## src/rtl/fp_widen_seq.sv

```systemverilog
// fp_widen_seq: sequential IEEE-754 widening converter (default binary16 -> binary32).
// Every narrow code maps to the wide value that is exactly equal to it. Zero, infinity
// and NaN keep their class, and NaNs are quietened. Subnormal inputs are normalised
// one bit per cycle in the NORM state. All other inputs convert in a single cycle.
//
// Ports:
//   CLK        clock, rising edge
//   RST        synchronous active-high reset
//   IN_VALID   IN_DATA holds a value to convert
//   IN_READY   converter takes IN_DATA this cycle (combinational)
//   IN_DATA    {sign, exp[INX-1:0], mant[INM-1:0]}
//   OUT_VALID  OUT_DATA/OUT_CLASS valid
//   OUT_READY  consumer accepts the output this cycle
//   OUT_DATA   {sign, exp[ONX-1:0], mant[ONM-1:0]}
//   OUT_CLASS  0 zero, 1 finite nonzero, 2 infinity, 3 NaN
module fp_widen_seq #(
  parameter int INX = 5,
  parameter int INM = 10,
  parameter int ONX = 8,
  parameter int ONM = 23
) (
  input  logic                 CLK,
  input  logic                 RST,
  input  logic                 IN_VALID,
  output logic                 IN_READY,
  input  logic [INX+INM:0]     IN_DATA,
  output logic                 OUT_VALID,
  input  logic                 OUT_READY,
  output logic [ONX+ONM:0]     OUT_DATA,
  output logic [1:0]           OUT_CLASS
);

  localparam int ON    = ONX + ONM + 1;
  localparam int IXOFF = 2 ** (INX - 1) - 1;
  localparam int OXOFF = 2 ** (ONX - 1) - 1;
  localparam int MSH   = ONM - INM;
  localparam logic [ONX-1:0] EBIAS = ONX'(OXOFF - IXOFF);
  // Starting one above the subnormal exponent lets every NORM step decrement
  // first and write e-1 on the step that finds the leading one.
  localparam logic [ONX-1:0] ESUB  = ONX'(OXOFF - IXOFF + 1);
  localparam logic [ONX-1:0] EONE  = ONX'(1);

  typedef enum logic {IDLE, NORM} state_t;
  typedef enum logic [1:0] {CL_ZERO, CL_FIN, CL_INF, CL_NAN} class_t;

  state_t         state_q, state_d;
  logic           sign_q, sign_d;
  logic [INM-1:0] sm_q, sm_d;
  logic [ONX-1:0] e_q, e_d;
  logic           out_valid_q;
  logic [ON-1:0]  out_data_q;
  class_t         out_class_q;

  logic           out_free;
  logic           ld;
  logic [ON-1:0]  ld_data;
  class_t         ld_class;

  logic           in_s;
  logic [INX-1:0] in_x;
  logic [INM-1:0] in_m;
  logic [ONM-1:0] in_mw;
  logic [INM-1:0] sm_sh;
  logic [ONM-1:0] sm_mw;

  assign in_s  = IN_DATA[INX+INM];
  assign in_x  = IN_DATA[INX+INM-1:INM];
  assign in_m  = IN_DATA[INM-1:0];
  assign in_mw = ONM'(in_m) << MSH;
  assign sm_sh = sm_q << 1;
  assign sm_mw = ONM'(sm_sh) << MSH;

  // The output register can take a new value when empty or drained this cycle.
  assign out_free = !out_valid_q || OUT_READY;
  assign IN_READY = !RST && (state_q == IDLE) && out_free;

  always_comb begin
    state_d  = state_q;
    sign_d   = sign_q;
    sm_d     = sm_q;
    e_d      = e_q;
    ld       = 1'b0;
    ld_data  = '0;
    ld_class = CL_ZERO;
    case (state_q)
      IDLE: begin
        if (IN_VALID && IN_READY) begin
          ld_data[ON-1] = in_s;
          if (in_x == '0) begin
            if (in_m == '0) begin
              ld       = 1'b1;
              ld_class = CL_ZERO;
            end else begin
              state_d = NORM;
              sign_d  = in_s;
              sm_d    = in_m;
              e_d     = ESUB;
            end
          end else if (in_x == '1) begin
            ld                   = 1'b1;
            ld_data[ON-2 -: ONX] = '1;
            if (in_m == '0) begin
              ld_class = CL_INF;
            end else begin
              ld_data[ONM-1:0] = in_mw;
              ld_data[ONM-1]   = 1'b1;
              ld_class         = CL_NAN;
            end
          end else begin
            ld                   = 1'b1;
            ld_data[ON-2 -: ONX] = ONX'(in_x) + EBIAS;
            ld_data[ONM-1:0]     = in_mw;
            ld_class             = CL_FIN;
          end
        end
      end
      NORM: begin
        // Shifting steps never touch the output register, so only the final
        // step (leading one found) has to wait for it to be free.
        if (!sm_q[INM-1] || out_free) begin
          sm_d = sm_sh;
          e_d  = e_q - EONE;
        end
        if (sm_q[INM-1] && out_free) begin
          ld                   = 1'b1;
          ld_data[ON-1]        = sign_q;
          ld_data[ON-2 -: ONX] = e_q - EONE;
          ld_data[ONM-1:0]     = sm_mw;
          ld_class             = CL_FIN;
          state_d              = IDLE;
        end
      end
      default: state_d = IDLE;
    endcase
  end

  always_ff @(posedge CLK) begin
    if (RST) begin
      state_q     <= IDLE;
      sign_q      <= 1'b0;
      sm_q        <= '0;
      e_q         <= '0;
      out_valid_q <= 1'b0;
      out_data_q  <= '0;
      out_class_q <= CL_ZERO;
    end else begin
      state_q <= state_d;
      sign_q  <= sign_d;
      sm_q    <= sm_d;
      e_q     <= e_d;
      if (ld) begin
        out_valid_q <= 1'b1;
        out_data_q  <= ld_data;
        out_class_q <= ld_class;
      end else if (out_valid_q && OUT_READY) begin
        out_valid_q <= 1'b0;
      end
    end
  end

  assign OUT_VALID = out_valid_q;
  assign OUT_DATA  = out_data_q;
  assign OUT_CLASS = out_class_q;

endmodule
```

## config.mk

```make
export PLATFORM = ihp-sg13g2
export DESIGN_NAME = fp_widen_seq
export DESIGN_NICKNAME = d
export VERILOG_FILES = /design/src/rtl/fp_widen_seq.sv
export SDC_FILE = /design/constraint.sdc
export NUM_CORES = 1
export LEC_CHECK = 0
export BUFFER_PORTS_ARGS = -buffer_cell sg13g2_buf_2
export CAP_MARGIN = 20
export CORE_MARGIN = 25
export CORE_UTILIZATION = 43
export CTS_CLUSTER_SIZE = 5
export DETAILED_ROUTE_END_ITERATION = 10
export PLACE_DENSITY_LB_ADDON = 0.2
export SYNTH_ARGS = -nofsm -noshare
export SYNTH_HDL_FRONTEND = slang
export SYNTH_SLANG_ARGS = --single-unit
```

## constraint.sdc

```tcl
create_clock -name CLK -period 2.4 [get_ports CLK]
set_input_delay 0.72 -clock CLK [delete_from_list [all_inputs] [get_ports CLK]]
set_output_delay 0.72 -clock CLK [all_outputs]
set_load 0.005 [all_outputs]
```

# Word-level counts from Yosys, hierarchy flattened
# Cells that the tools add are included.
# classes
n_bitwise	2
n_eq_ne	5
n_addsub	2
n_reduce_logical	15
mux	34
# ops
op	count
2-to-1 mux 32 bit	2
one-hot mux 32 bit (2 select lines)	1
2-to-1 mux 31 bit	2
2-to-1 mux 10 bit	4
2-to-1 mux 8 bit	4
2-to-1 mux 23 bit	1
one-hot mux 10 bit (2 select lines)	1
one-hot mux 8 bit (2 select lines)	1
2-to-1 mux 1 bit	12
zero test 10 bit	1
adder 5 x 7 -> 8 bit (second input constant)	1
AND reduction 4 bit	2
subtractor 8 x 1 -> 8 bit (second input constant)	1
2-to-1 mux 2 bit	3
!= test 2 x 1 -> 1 bit (second input constant)	3
== test 5 bit (second input constant)	1
logical AND 1 bit	5
zero test 5 bit	1
one-hot mux 1 bit (2 select lines)	2
one-hot mux 2 bit (2 select lines)	1
zero test 1 bit	3
logical OR 1 bit	2
!= test 2 bit (second input constant)	1
inverter 1 bit	2
nonzero test 2 bit	1
# word_totals
out_inout_bits	36
reg_bits	55

# Depth between registers and ports, before layout
# Gate-level depths: netlist (run 1).
# logic_depth
ltp_word	7
depth_mapped	7
depth_no_buf	5

# Worst setup path after synthesis (run 1)
# OpenSTA, ideal clock, no wires.
# synth_path
kind	in2out
startpoint	input RST
endpoint	output IN_READY
arrival_time_ps	1080
setup_slack_ps	600
cell_stages	3
cell_sequence	buf_2 > buf_1 > nor3_1
# synth_via
elab_chain_cells	3
# synth_rtl
element	line_no	text
start, declared	23	input logic RST,
zero test 1 bit	75	assign IN_READY = !RST && (state_q == IDLE) && out_free;
logical AND 1 bit (2 in series)	75	
end, declared	25	output logic IN_READY,
# Every way passes these cells.

# Final worst setup path (run 1)
# Ends and elaborated chain as after synthesis.

==> results of run 1 <==
-- cell usage after synthesis (all sizes together), types with 2 or more instances --
cell type,number,area share
a21oi,23,0.048
a221oi,23,0.077
a22oi,17,0.043
and3,3,0.0088
buf,33,0.076
dfrbpq,42,0.48
inv,10,0.013
nand2,13,0.023
nand2b,2,0.0042
nand3,6,0.013
nor2,16,0.027
nor2b,14,0.030
nor3,34,0.076
nor4,7,0.023
o21ai,8,0.017
or2,2,0.0042
or4,5,0.017
xnor2,2,0.0067
xor2,3,0.010
-- area by class of cell --
type                            instances  area share
Clock inverter                          6     0.00638
Multi-Input combinational cell        180       0.366
Tie cell                               55      0.0780
Clock buffer                            9      0.0255
Inverter                               10      0.0106
Timing Repair Buffer                   68       0.112
Sequential cell                        42       0.402
-- worst max-delay path: cells and delay by family --
| kind | cells | cell delay (ps) |
|---|---|---|
| buffers and inverters | 3 | 330 |
| AND/OR/NAND/NOR | 1 | 140 |
-- path summary, 6_finish.rpt --
check                             startpoint  depth (start not counted)            to  slack, ps
worst min-delay path            OUT_DATA[30]                          2  OUT_DATA[30]        300
worst max-delay path                     RST                          4      IN_READY        480
worst min register to register  OUT_DATA[30]                          2  OUT_DATA[30]        300
worst max register to register       state_q                          6       sm_q[0]        930
-- report_power, final --
part           total [W]  switching (W)  internal (W)
sequential      0.000983     0.00000881      0.000974
clock           0.000311       0.000165      0.000145
combinational   0.000110      0.0000640     0.0000458
total            0.00140       0.000238       0.00117
-- kinds of logic after synthesis --
family / after synthesis / synth area share
other cells: 2 / 0.00336
simple gates: 104 / 0.231
buf+inv: 43 / 0.0881
xor+xnor: 5 / 0.0168
flops: 42 / 0.476
compound gates: 71 / 0.185
-- metrics by stage --
step | hold slack (ps) | util
floorplan | 274 | -
global placement | 284 | 0.505
detailed placement | 286 | 0.505
CTS | 299 | 0.522
global route | 316 | 0.522
finish | 297 | 0.522
-- flip-flops by register name (all words and copies together), names as in the netlist --
| name | flops |
|---|---|
| OUT_CLASS | 2 |
| OUT_DATA | 19 |
| OUT_VALID | 1 |
| e_q | 8 |
| sign_q | 1 |
| sm_q | 10 |
| state_q | 1 |
-- layer usage --
metal / wire length [um] / up-vias / part of all wire
Metal5: 38 / - / 0.0042
Metal4: 466 / 2 / 0.051
Metal3: 3630 / 69 / 0.40
Metal2: 4920 / 965 / 0.54
Metal1: - / 1155 / -
==> results.cfg, run 1 <==
[pwr]
ir_worst_vdd_v = 0.00242
cellLeakagePower_nw = 306
pwr_density_cell_nw_per_um2 = 274
totalPowerFinal_w = 0.00140

[clocking]
setup_buffers_after_cts = 0
clock_tree.root_cell = sg13g2_buf_4
hold_buffers = 0
cts_resized = 0
number_of_buffers_created_by_cts = 9
cts-htree-levels = 3
clock_latency_ps = 230
path_clk_slew_ps = 40
tritoncts = done
clk_path_buf_depth = 2
tritoncts_num_sinks = 42

[synth]
netlist_area_before_placement_sq_um = 4330
synth_cells = 267
syn_area_per_cell_sq_um = 16.2
number_of_synthesized_register_bits = 42
count_of_unique_library_cells_instantiated_by_yosys = 31
yosys_warnings = 1
synth-seq-area-share = 0.476
synthFlopType = sg13g2_dfrbpq_1

[timing]
hold_viol_final = 0
grt_setup_unrepaired = no
timing_worst_slew_pin_value_ps = 419
setup_viol = 0
setup_slack_ps = 484
period_share = 0.799
drv_fanout = 0
post-route-min-period_ps = 1920
relative_slew_slack = 0.833
timing.setup.tns_ps = 0
skew_ps = 8.78
drv_slew = 0
max_freq_ghz = 0.522

[drt]
count_of_tritonroute_iterations_in_the_first_routing_pass = 5
routed_wirelength_normalized_by_instance_count_um = 24.5
route.final.wire_length_um = 9050
vias_per_cell = 5.92
count_of_unresolved_drc_violations_after_routing = 0
detailed_route_via_count = 2191
dr.first_iter.drc_count = 155
detail-route-antenna-nets = 0

[placed_design]
dpl_cell_area_sq_um = 4960
port_buffers = 42
dpl_worst_slack_ps = 312
gp_routability_congestion = 0.462
placedCellCount = 355
dp_hpwl_um = 7360

[final_layout]
finish.instance_area_sq_um = 5120
layout_overhead_on_the_synthesized_area_pct = 18.4
mostFrequentLayoutCells = sg13g2_buf_2 (44), sg13g2_dfrbpq_1 (42), sg13g2_tiehi (42)
nFillCells = 595
finish.cell_count_without_fillers = 370
final_common_cell = sg13g2_buf_2
seq_area_sq_um = 2060
share_of_final_layout_standard_cells_stronger_than_drive_strength_1 = 0.165
ant_cells = 0
multi_input_comb_area_sq_um = 1870
num-nets-final = 386

[die]
well_tap_count = 0
placementRows = 26
pin_count = 56
initial_utilization = 0.441
dieWidth_um = 150
floorplan.die.height_um = 150
placeableCoreArea_sq_um = 9810
die_area_sq_um = 22600

[global_route]
grt-ovfl-total = 0
grt_use_total = 0.0562
busiest_layer = Metal2
grtUsagemetal2 = 0.152
grt_util_metal3 = 0.0812
wire_length_of_the_first_global_routing_pass_um = 13900
gr-usage-metal4 = 0
grt_antenna_before_repair = 0
grt_max_degree = 9
grt_pass1_vias = 2233

[critical_path]
crit_path_top_delay_cell = sg13g2_nor3_1
crit_path_max_incr_delay_ps = 140
crit_path_start_kind = primary input
critPathRequiredTime_ps = 1680
worstPathMaxFanout = 8
endpoint_kind = primary output
worst_ep_arrival_time_ps = 1200
critical-path-top-cell-by-count = sg13g2_buf_2
critPathKind = primary input to primary output
cells_traversed_along_the_worst_timing_path = buf_2, buf_2, nor3_1, buf_2

[worst_hold_path]
hold_class = flip-flop to flip-flop

[run_status]
outcome = complete, no violations

[flow_run]
cap_viol_max_count = 0
No activity file was read; power rests on OpenSTA's default activity.
==> run 2, diff against run 1 <==
--- a/config.mk
+++ b/config.mk
@@ -5,6 +5,7 @@
 export SDC_FILE = /design/constraint.sdc
 export NUM_CORES = 1
 export LEC_CHECK = 0
+export ABC_AREA = 1
 export BUFFER_PORTS_ARGS = -buffer_cell sg13g2_buf_2
 export CAP_MARGIN = 20
 export CORE_MARGIN = 25
==> constraint.sdc (replaced) <==
create_clock -name CLK -period 1.6 [get_ports CLK]
set_input_delay 0.48 -clock CLK [delete_from_list [all_inputs] [get_ports CLK]]
set_output_delay 0.48 -clock CLK [all_outputs]
set_load 0.005 [all_outputs]
==> results.cfg, run 2 <==
[timing]
drv_slew = 0
timing_worst_slew_pin_value_ps = 271
timing.setup.tns_ps = 0
grt_setup_unrepaired = no
skew_ps = 7.95
post-route-min-period_ps = 1360
period_share = 0.850
hold_viol_final = 0
max_freq_ghz = 0.735
relative_slew_slack = 0.892
drv_fanout = 0
setup_viol = 0

[die]
floorplan.die.height_um = 150
initial_utilization = 0.440
die_area_sq_um = 22500
pin_count = 56
dieWidth_um = 150
placeableCoreArea_sq_um = 9770
placementRows = 26
well_tap_count = 0

[critical_path]
cells_traversed_along_the_worst_timing_path = buf_2, nand2b_1, nand4_1, nor2_1, buf_4, a22oi_1, a21oi_1
crit_path_top_delay_cell = sg13g2_nand4_1
worstPathMaxFanout = 8
critPathRequiredTime_ps = 1700
endpoint_kind = flip-flop
crit_path_max_incr_delay_ps = 250
crit_family = simple AND/OR/NAND/NOR gates
worst_ep_arrival_time_ps = 1460
crit_path_start_kind = primary input
critPathKind = primary input to flip-flop
worst-path-buf-inv = 2

[run_status]
outcome = complete, no violations

[final_layout]
share_of_final_layout_standard_cells_stronger_than_drive_strength_1 = 0.191
num-nets-final = 430
nFillCells = 607
finish.cell_count_without_fillers = 414
flip_flop_count_of_the_largest_register_after_layout = 19
mostFrequentLayoutCells = sg13g2_nand2_1 (66), sg13g2_buf_2 (44), sg13g2_dfrbpq_1 (42), sg13g2_tiehi (42), sg13g2_a21oi_1 (40)
layout_overhead_on_the_synthesized_area_pct = 21.5
final_common_cell = sg13g2_nand2_1
ant_cells = 0

[synth]
yosys.area_share.xor_xnor = 0.0101
yosys_warnings = 1
post_synth_main_area_contributors = sg13g2_dfrbpq_1 (48%), sg13g2_nand2_1 (11%), sg13g2_a21oi_1 (8.5%)
number_of_synthesized_register_bits = 42
synthFlopType = sg13g2_dfrbpq_1
synth_largest_type_area_fraction = 0.479
synth_simple_gate_area_frac = 0.256
synth_comb_area_leader = simple AND/OR/NAND/NOR gates
multiplexer_share_of_the_synthesized_area = 0
synth-seq-area-share = 0.479
post-synth-top-count-cell = sg13g2_nand2_1
netlist_area_before_placement_sq_um = 4290
syn_area_per_cell_sq_um = 14.3
count_of_unique_library_cells_instantiated_by_yosys = 27
synth_cells = 301
netlist_top_cells_count = sg13g2_nand2_1 (66), sg13g2_dfrbpq_1 (42), sg13g2_a21oi_1 (40)
synth_compound_gate_area_share = 0.154
synth.largest_area_cell = sg13g2_dfrbpq_1

[global_route]
grt_max_degree = 9
grt_antenna_before_repair = 0
wire_length_of_the_first_global_routing_pass_um = 14000
grt_use_total = 0.0571
grt-ovfl-total = 0
grt_pass1_vias = 2271

[drt]
detail-route-antenna-nets = 0
dr.first_iter.drc_count = 123
detailed_route_via_count = 2094
route.final.wire_length_um = 8870
routed_wirelength_normalized_by_instance_count_um = 21.4
count_of_unresolved_drc_violations_after_routing = 0
vias_per_cell = 5.06
count_of_tritonroute_iterations_in_the_first_routing_pass = 4

[clocking]
hold_buffers = 0
cts-htree-levels = 3
tritoncts = done
clk_path_buf_depth = 2
tritoncts_num_sinks = 42
setup_buffers_after_cts = 0
path_clk_slew_ps = 40
clock_tree.root_cell = sg13g2_buf_4
cts_resized = 0
number_of_buffers_created_by_cts = 9
clock_latency_ps = 230

[pwr]
ir_worst_vdd_v = 0.0238
power_report.internal_total_w = 0.00173
cellLeakagePower_nw = 295
clockPowerShare = 0.225
total_switching_power_w = 0.000352
seq_power_share = 0.702
pwr_density_cell_nw_per_um2 = 399
p_comb_frac = 0.074
netSwitchingFraction = 0.169

[placed_design]
dp_hpwl_um = 7410
port_buffers = 42
gp_routability_congestion = 0.521
placedCellCount = 399

[worst_hold_path]
hold_class = flip-flop to flip-flop

[flow_run]
cap_viol_max_count = 0
==> run 2: changes by cell type in the layout (fill, tap and decap cells not counted), moves of 7 or more <==
cell,before,now
sg13g2_nand2_1,11,66
sg13g2_nor3_1,31,3
sg13g2_a221oi_1,23,0
sg13g2_inv_1,16,34
sg13g2_a21oi_1,23,40
sg13g2_nor2b_1,13,6
==> run 2: final timing paths <==
kind	startpoint	endpoint	slack (ps)	cells past startpoint
worst min register to register	OUT_DATA[20]	OUT_DATA[20]	300	2
worst max-delay path	OUT_READY	OUT_DATA[14]	240	7
worst min-delay path	OUT_DATA[20]	OUT_DATA[20]	300	2
worst max register to register	state_q	OUT_DATA[14]	320	6
==> run 2: worst reg2reg max path: stages, from the launching register on <==
cell             delay, ps
sg13g2_dfrbpq_1        270
sg13g2_inv_8            60
sg13g2_nand4_1         250
sg13g2_nor2_1          240
sg13g2_buf_4           180
sg13g2_a22oi_1          60
sg13g2_a21oi_1         100
==> run 2: cell type report <==
type | count | area, sq um | area share
Sequential cell | 42 | 2060 | 0.394
Clock inverter | 6 | 32.7 | 0.00626
Timing Repair Buffer | 69 | 604 | 0.116
Inverter | 31 | 189 | 0.0362
Tie cell | 55 | 399 | 0.0765
Clock buffer | 9 | 131 | 0.0250
Multi-Input combinational cell | 202 | 1800 | 0.346
==> run 2: routing by layer <==
layer   track usage  up-vias  wire length [um]
Metal1            -     1169                 -
Metal2        0.141      890              4700
Metal3       0.0931       35              3960
Metal4            0        0               209
Metal5            0        -                 0
==> run 2: power groups by stage <==
stage / logic (W) / registers [W] / clock network [W]
after floorplan: 0.0000912 / 0.00148 / 0
after global placement: 0.000150 / 0.00148 / 0
after detailed placement: 0.000153 / 0.00148 / 0
after CTS: 0.000153 / 0.00146 / 0.000486
after global routing: 0.000178 / 0.00146 / 0.000524
final: 0.000154 / 0.00146 / 0.000468
==> run 2: cells by family (layout without fill, tap and decap cells) <==
logic type,Yosys count,count (layout)
AOI/OAI and AO/OA,67,67
DFF,42,42
xor gates and xnor gates,3,3
other,2,55
buffers and inverters,55,115
and+or+nand+nor,132,132
==> run 2: through the flow <==
stage               utilization  instance area, sq um  total power, W  setup slack, ps  hold WS (ps)
finish                    0.534                  5220         0.00208              239           300
detailed placement        0.517                  5050         0.00163            0.579           294
CTS                       0.534                  5220         0.00210              238           307
global route              0.534                  5220         0.00216              133           324
global placement          0.517                  5050         0.00163             18.5           283
floorplan                     -                  4680         0.00157              134           270
==> run 3, diff against run 2 <==
--- a/config.mk
+++ b/config.mk
@@ -5,11 +5,12 @@
 export SDC_FILE = /design/constraint.sdc
 export NUM_CORES = 1
 export LEC_CHECK = 0
-export ABC_AREA = 1
 export BUFFER_PORTS_ARGS = -buffer_cell sg13g2_buf_2
 export CAP_MARGIN = 20
+export CORE_ASPECT_RATIO = 0.6
 export CORE_MARGIN = 25
 export CORE_UTILIZATION = 43
+export CTS_CLUSTER_DIAMETER = 40
 export CTS_CLUSTER_SIZE = 5
 export DETAILED_ROUTE_END_ITERATION = 10
 export PLACE_DENSITY_LB_ADDON = 0.2
==> results.cfg, run 3 (synthesis gave the netlist of run 1 again) <==
[placed_design]
port_buffers = 42
gp_routability_congestion = 0.484
dpl_cell_area_sq_um = 5180
dp_hpwl_um = 8000

[drt]
metal3_wirelength_um = 4830
detail-route-antenna-nets = 0
routed_wirelength_normalized_by_instance_count_um = 24.8
wirelength_metal2_um = 4750
dr.first_iter.drc_count = 166
route.final.wire_length_um = 9740
vias_per_cell = 5.72
route.metal4.wl_um = 162
detailed_route_via_count = 2247
count_of_unresolved_drc_violations_after_routing = 0
count_of_tritonroute_iterations_in_the_first_routing_pass = 4

[global_route]
grt-ovfl-total = 0
grt_pass1_vias = 2334
grt_use_total = 0.0599
grt_antenna_before_repair = 0
grt_max_degree = 9
wire_length_of_the_first_global_routing_pass_um = 15100

[timing]
timing_worst_slew_pin_value_ps = 261
grt_setup_unrepaired = no
hold_viol_final = 0
skew_ps = 5.68
post-route-min-period_ps = 1430
relative_slew_slack = 0.896
drv_slew = 0
setup_viol = 0
period_share = 0.895
max_freq_ghz = 0.699
drv_fanout = 0

[final_layout]
nFillCells = 559
flip_flop_count_of_the_largest_register_after_layout = 19
finish.instance_area_sq_um = 5340
ant_cells = 0
share_of_final_layout_standard_cells_stronger_than_drive_strength_1 = 0.178
final_common_cell = sg13g2_buf_2
num-nets-final = 409
layout_overhead_on_the_synthesized_area_pct = 23.5
mostFrequentLayoutCells = sg13g2_buf_2 (49), sg13g2_dfrbpq_1 (42), sg13g2_tiehi (42)
final_core_util = 0.549

[critical_path]
worst-path-buf-inv = 3
crit_family = buffers and inverters
crit_path_start_kind = primary input
worst_ep_arrival_time_ps = 950
endpoint_kind = primary output
crit_path_end = IN_READY
worstPathMaxFanout = 5
rr_worst_depth = 8
crit-reg2reg-capture = OUT_DATA[23]
critPathKind = primary input to primary output
worst-r2r-setup-slack_ps = 230
path_depth = 5
regToRegStartpoint = state_q
critPathRequiredTime_ps = 1120
startpoint = OUT_READY
cells_traversed_along_the_worst_timing_path = buf_2, nor2b_2, buf_1, nor3_1, buf_2
crit_path_max_incr_delay_ps = 140
crit_path_top_delay_cell = sg13g2_nor2b_2
critical-path-top-cell-by-count = sg13g2_buf_2

[clocking]
number_of_buffers_created_by_cts = 9
tritoncts_num_sinks = 42
cts_resized = 0
tritoncts = done
clock_tree.root_cell = sg13g2_buf_4
clock_latency_ps = 230
cts-htree-levels = 3
setup_buffers_after_cts = 0
hold_buffers = 0
path_clk_slew_ps = 40
clk_path_buf_depth = 2

[pwr]
cellLeakagePower_nw = 295
pwr_density_cell_nw_per_um2 = 398
ir_worst_vdd_v = 0.00499

[worst_hold_path]
hold_class = flip-flop to flip-flop

[flow_run]
cap_viol_max_count = 0

[die]
well_tap_count = 0
die_area_sq_um = 22900
placeableCoreArea_sq_um = 9730
dieWidth_um = 179
placementRows = 20
floorplan.die.height_um = 128
pin_count = 56
initial_utilization = 0.445

[run_status]
outcome = complete, no violations
==> run 3: cell count changes in the layout (fill, tap and decap cells not counted), moves of 6 or more <==
cell             before  now
sg13g2_a21oi_2        6    0
sg13g2_inv_1         34   16
sg13g2_nand3_1       12    6
sg13g2_nor2b_1        6   13
sg13g2_nand2_1       66   11
sg13g2_buf_1         23   38
sg13g2_a21oi_1       40   23
sg13g2_a221oi_1       0   23
sg13g2_nor3_1         3   31
==> run 3: worst min-delay path by stage <==
stage,start,end,slack (ps),cells after the start
floorplan,OUT_DATA[31],OUT_DATA[31],270,2
global placement,OUT_DATA[31],OUT_DATA[31],280,2
detailed placement,OUT_DATA[31],OUT_DATA[31],280,2
CTS,OUT_DATA[31],OUT_DATA[31],300,2
global route,OUT_DATA[30],OUT_DATA[30],320,2
finish,OUT_DATA[26],OUT_DATA[26],300,2
==> run 3: final cells by class <==
class / instances / area (sq um) / share of cell area
clock inverters: 6 / 32.7 / 0.00611
multi-input cells: 180 / 1870 / 0.350
inverters: 10 / 54.4 / 0.0102
repair buffers: 91 / 797 / 0.149
clock buffers: 9 / 131 / 0.0244
flip-flops and latches: 42 / 2060 / 0.385
tie cells: 55 / 399 / 0.0747
==> run 3: per-layer routing <==
layer   global-route usage  share of wire  vias to the layer above
Metal5                   0              0                        -
Metal4                   0          0.017                        0
Metal3               0.105           0.50                       36
Metal2               0.138           0.49                     1012
Metal1                   -              -                     1199
==> run 3: worst register-to-register path, delay by kind of cell (launching register included) <==
| family | cells | stage delay [ps] |
|---|---|---|
| DFF | 1 | 240 |
| AOI/OAI and AO/OA | 2 | 260 |
| buffers and inverters | 4 | 610 |
| and+or+nand+nor | 2 | 160 |
==> run 3: power breakdown <==
part           internal [W]  total (W)  switching, W
registers           0.00146    0.00147     0.0000129
logic             0.0000773   0.000181      0.000103
clock network      0.000218   0.000472      0.000254
total               0.00176    0.00213      0.000370
==> run 3: through the flow <==
step	TNS [ps]	hold WS (ps)	power, W	worst slack, ps	instances
final	0	302	0.00213	169	393
after global routing	0	316	0.00220	93.8	393
after CTS	0	298	0.00213	155	393
after detailed placement	-53.9	285	0.00167	-28.7	378
after global placement	0	284	0.00167	18.0	378
after floorplan	0	274	0.00159	122	320
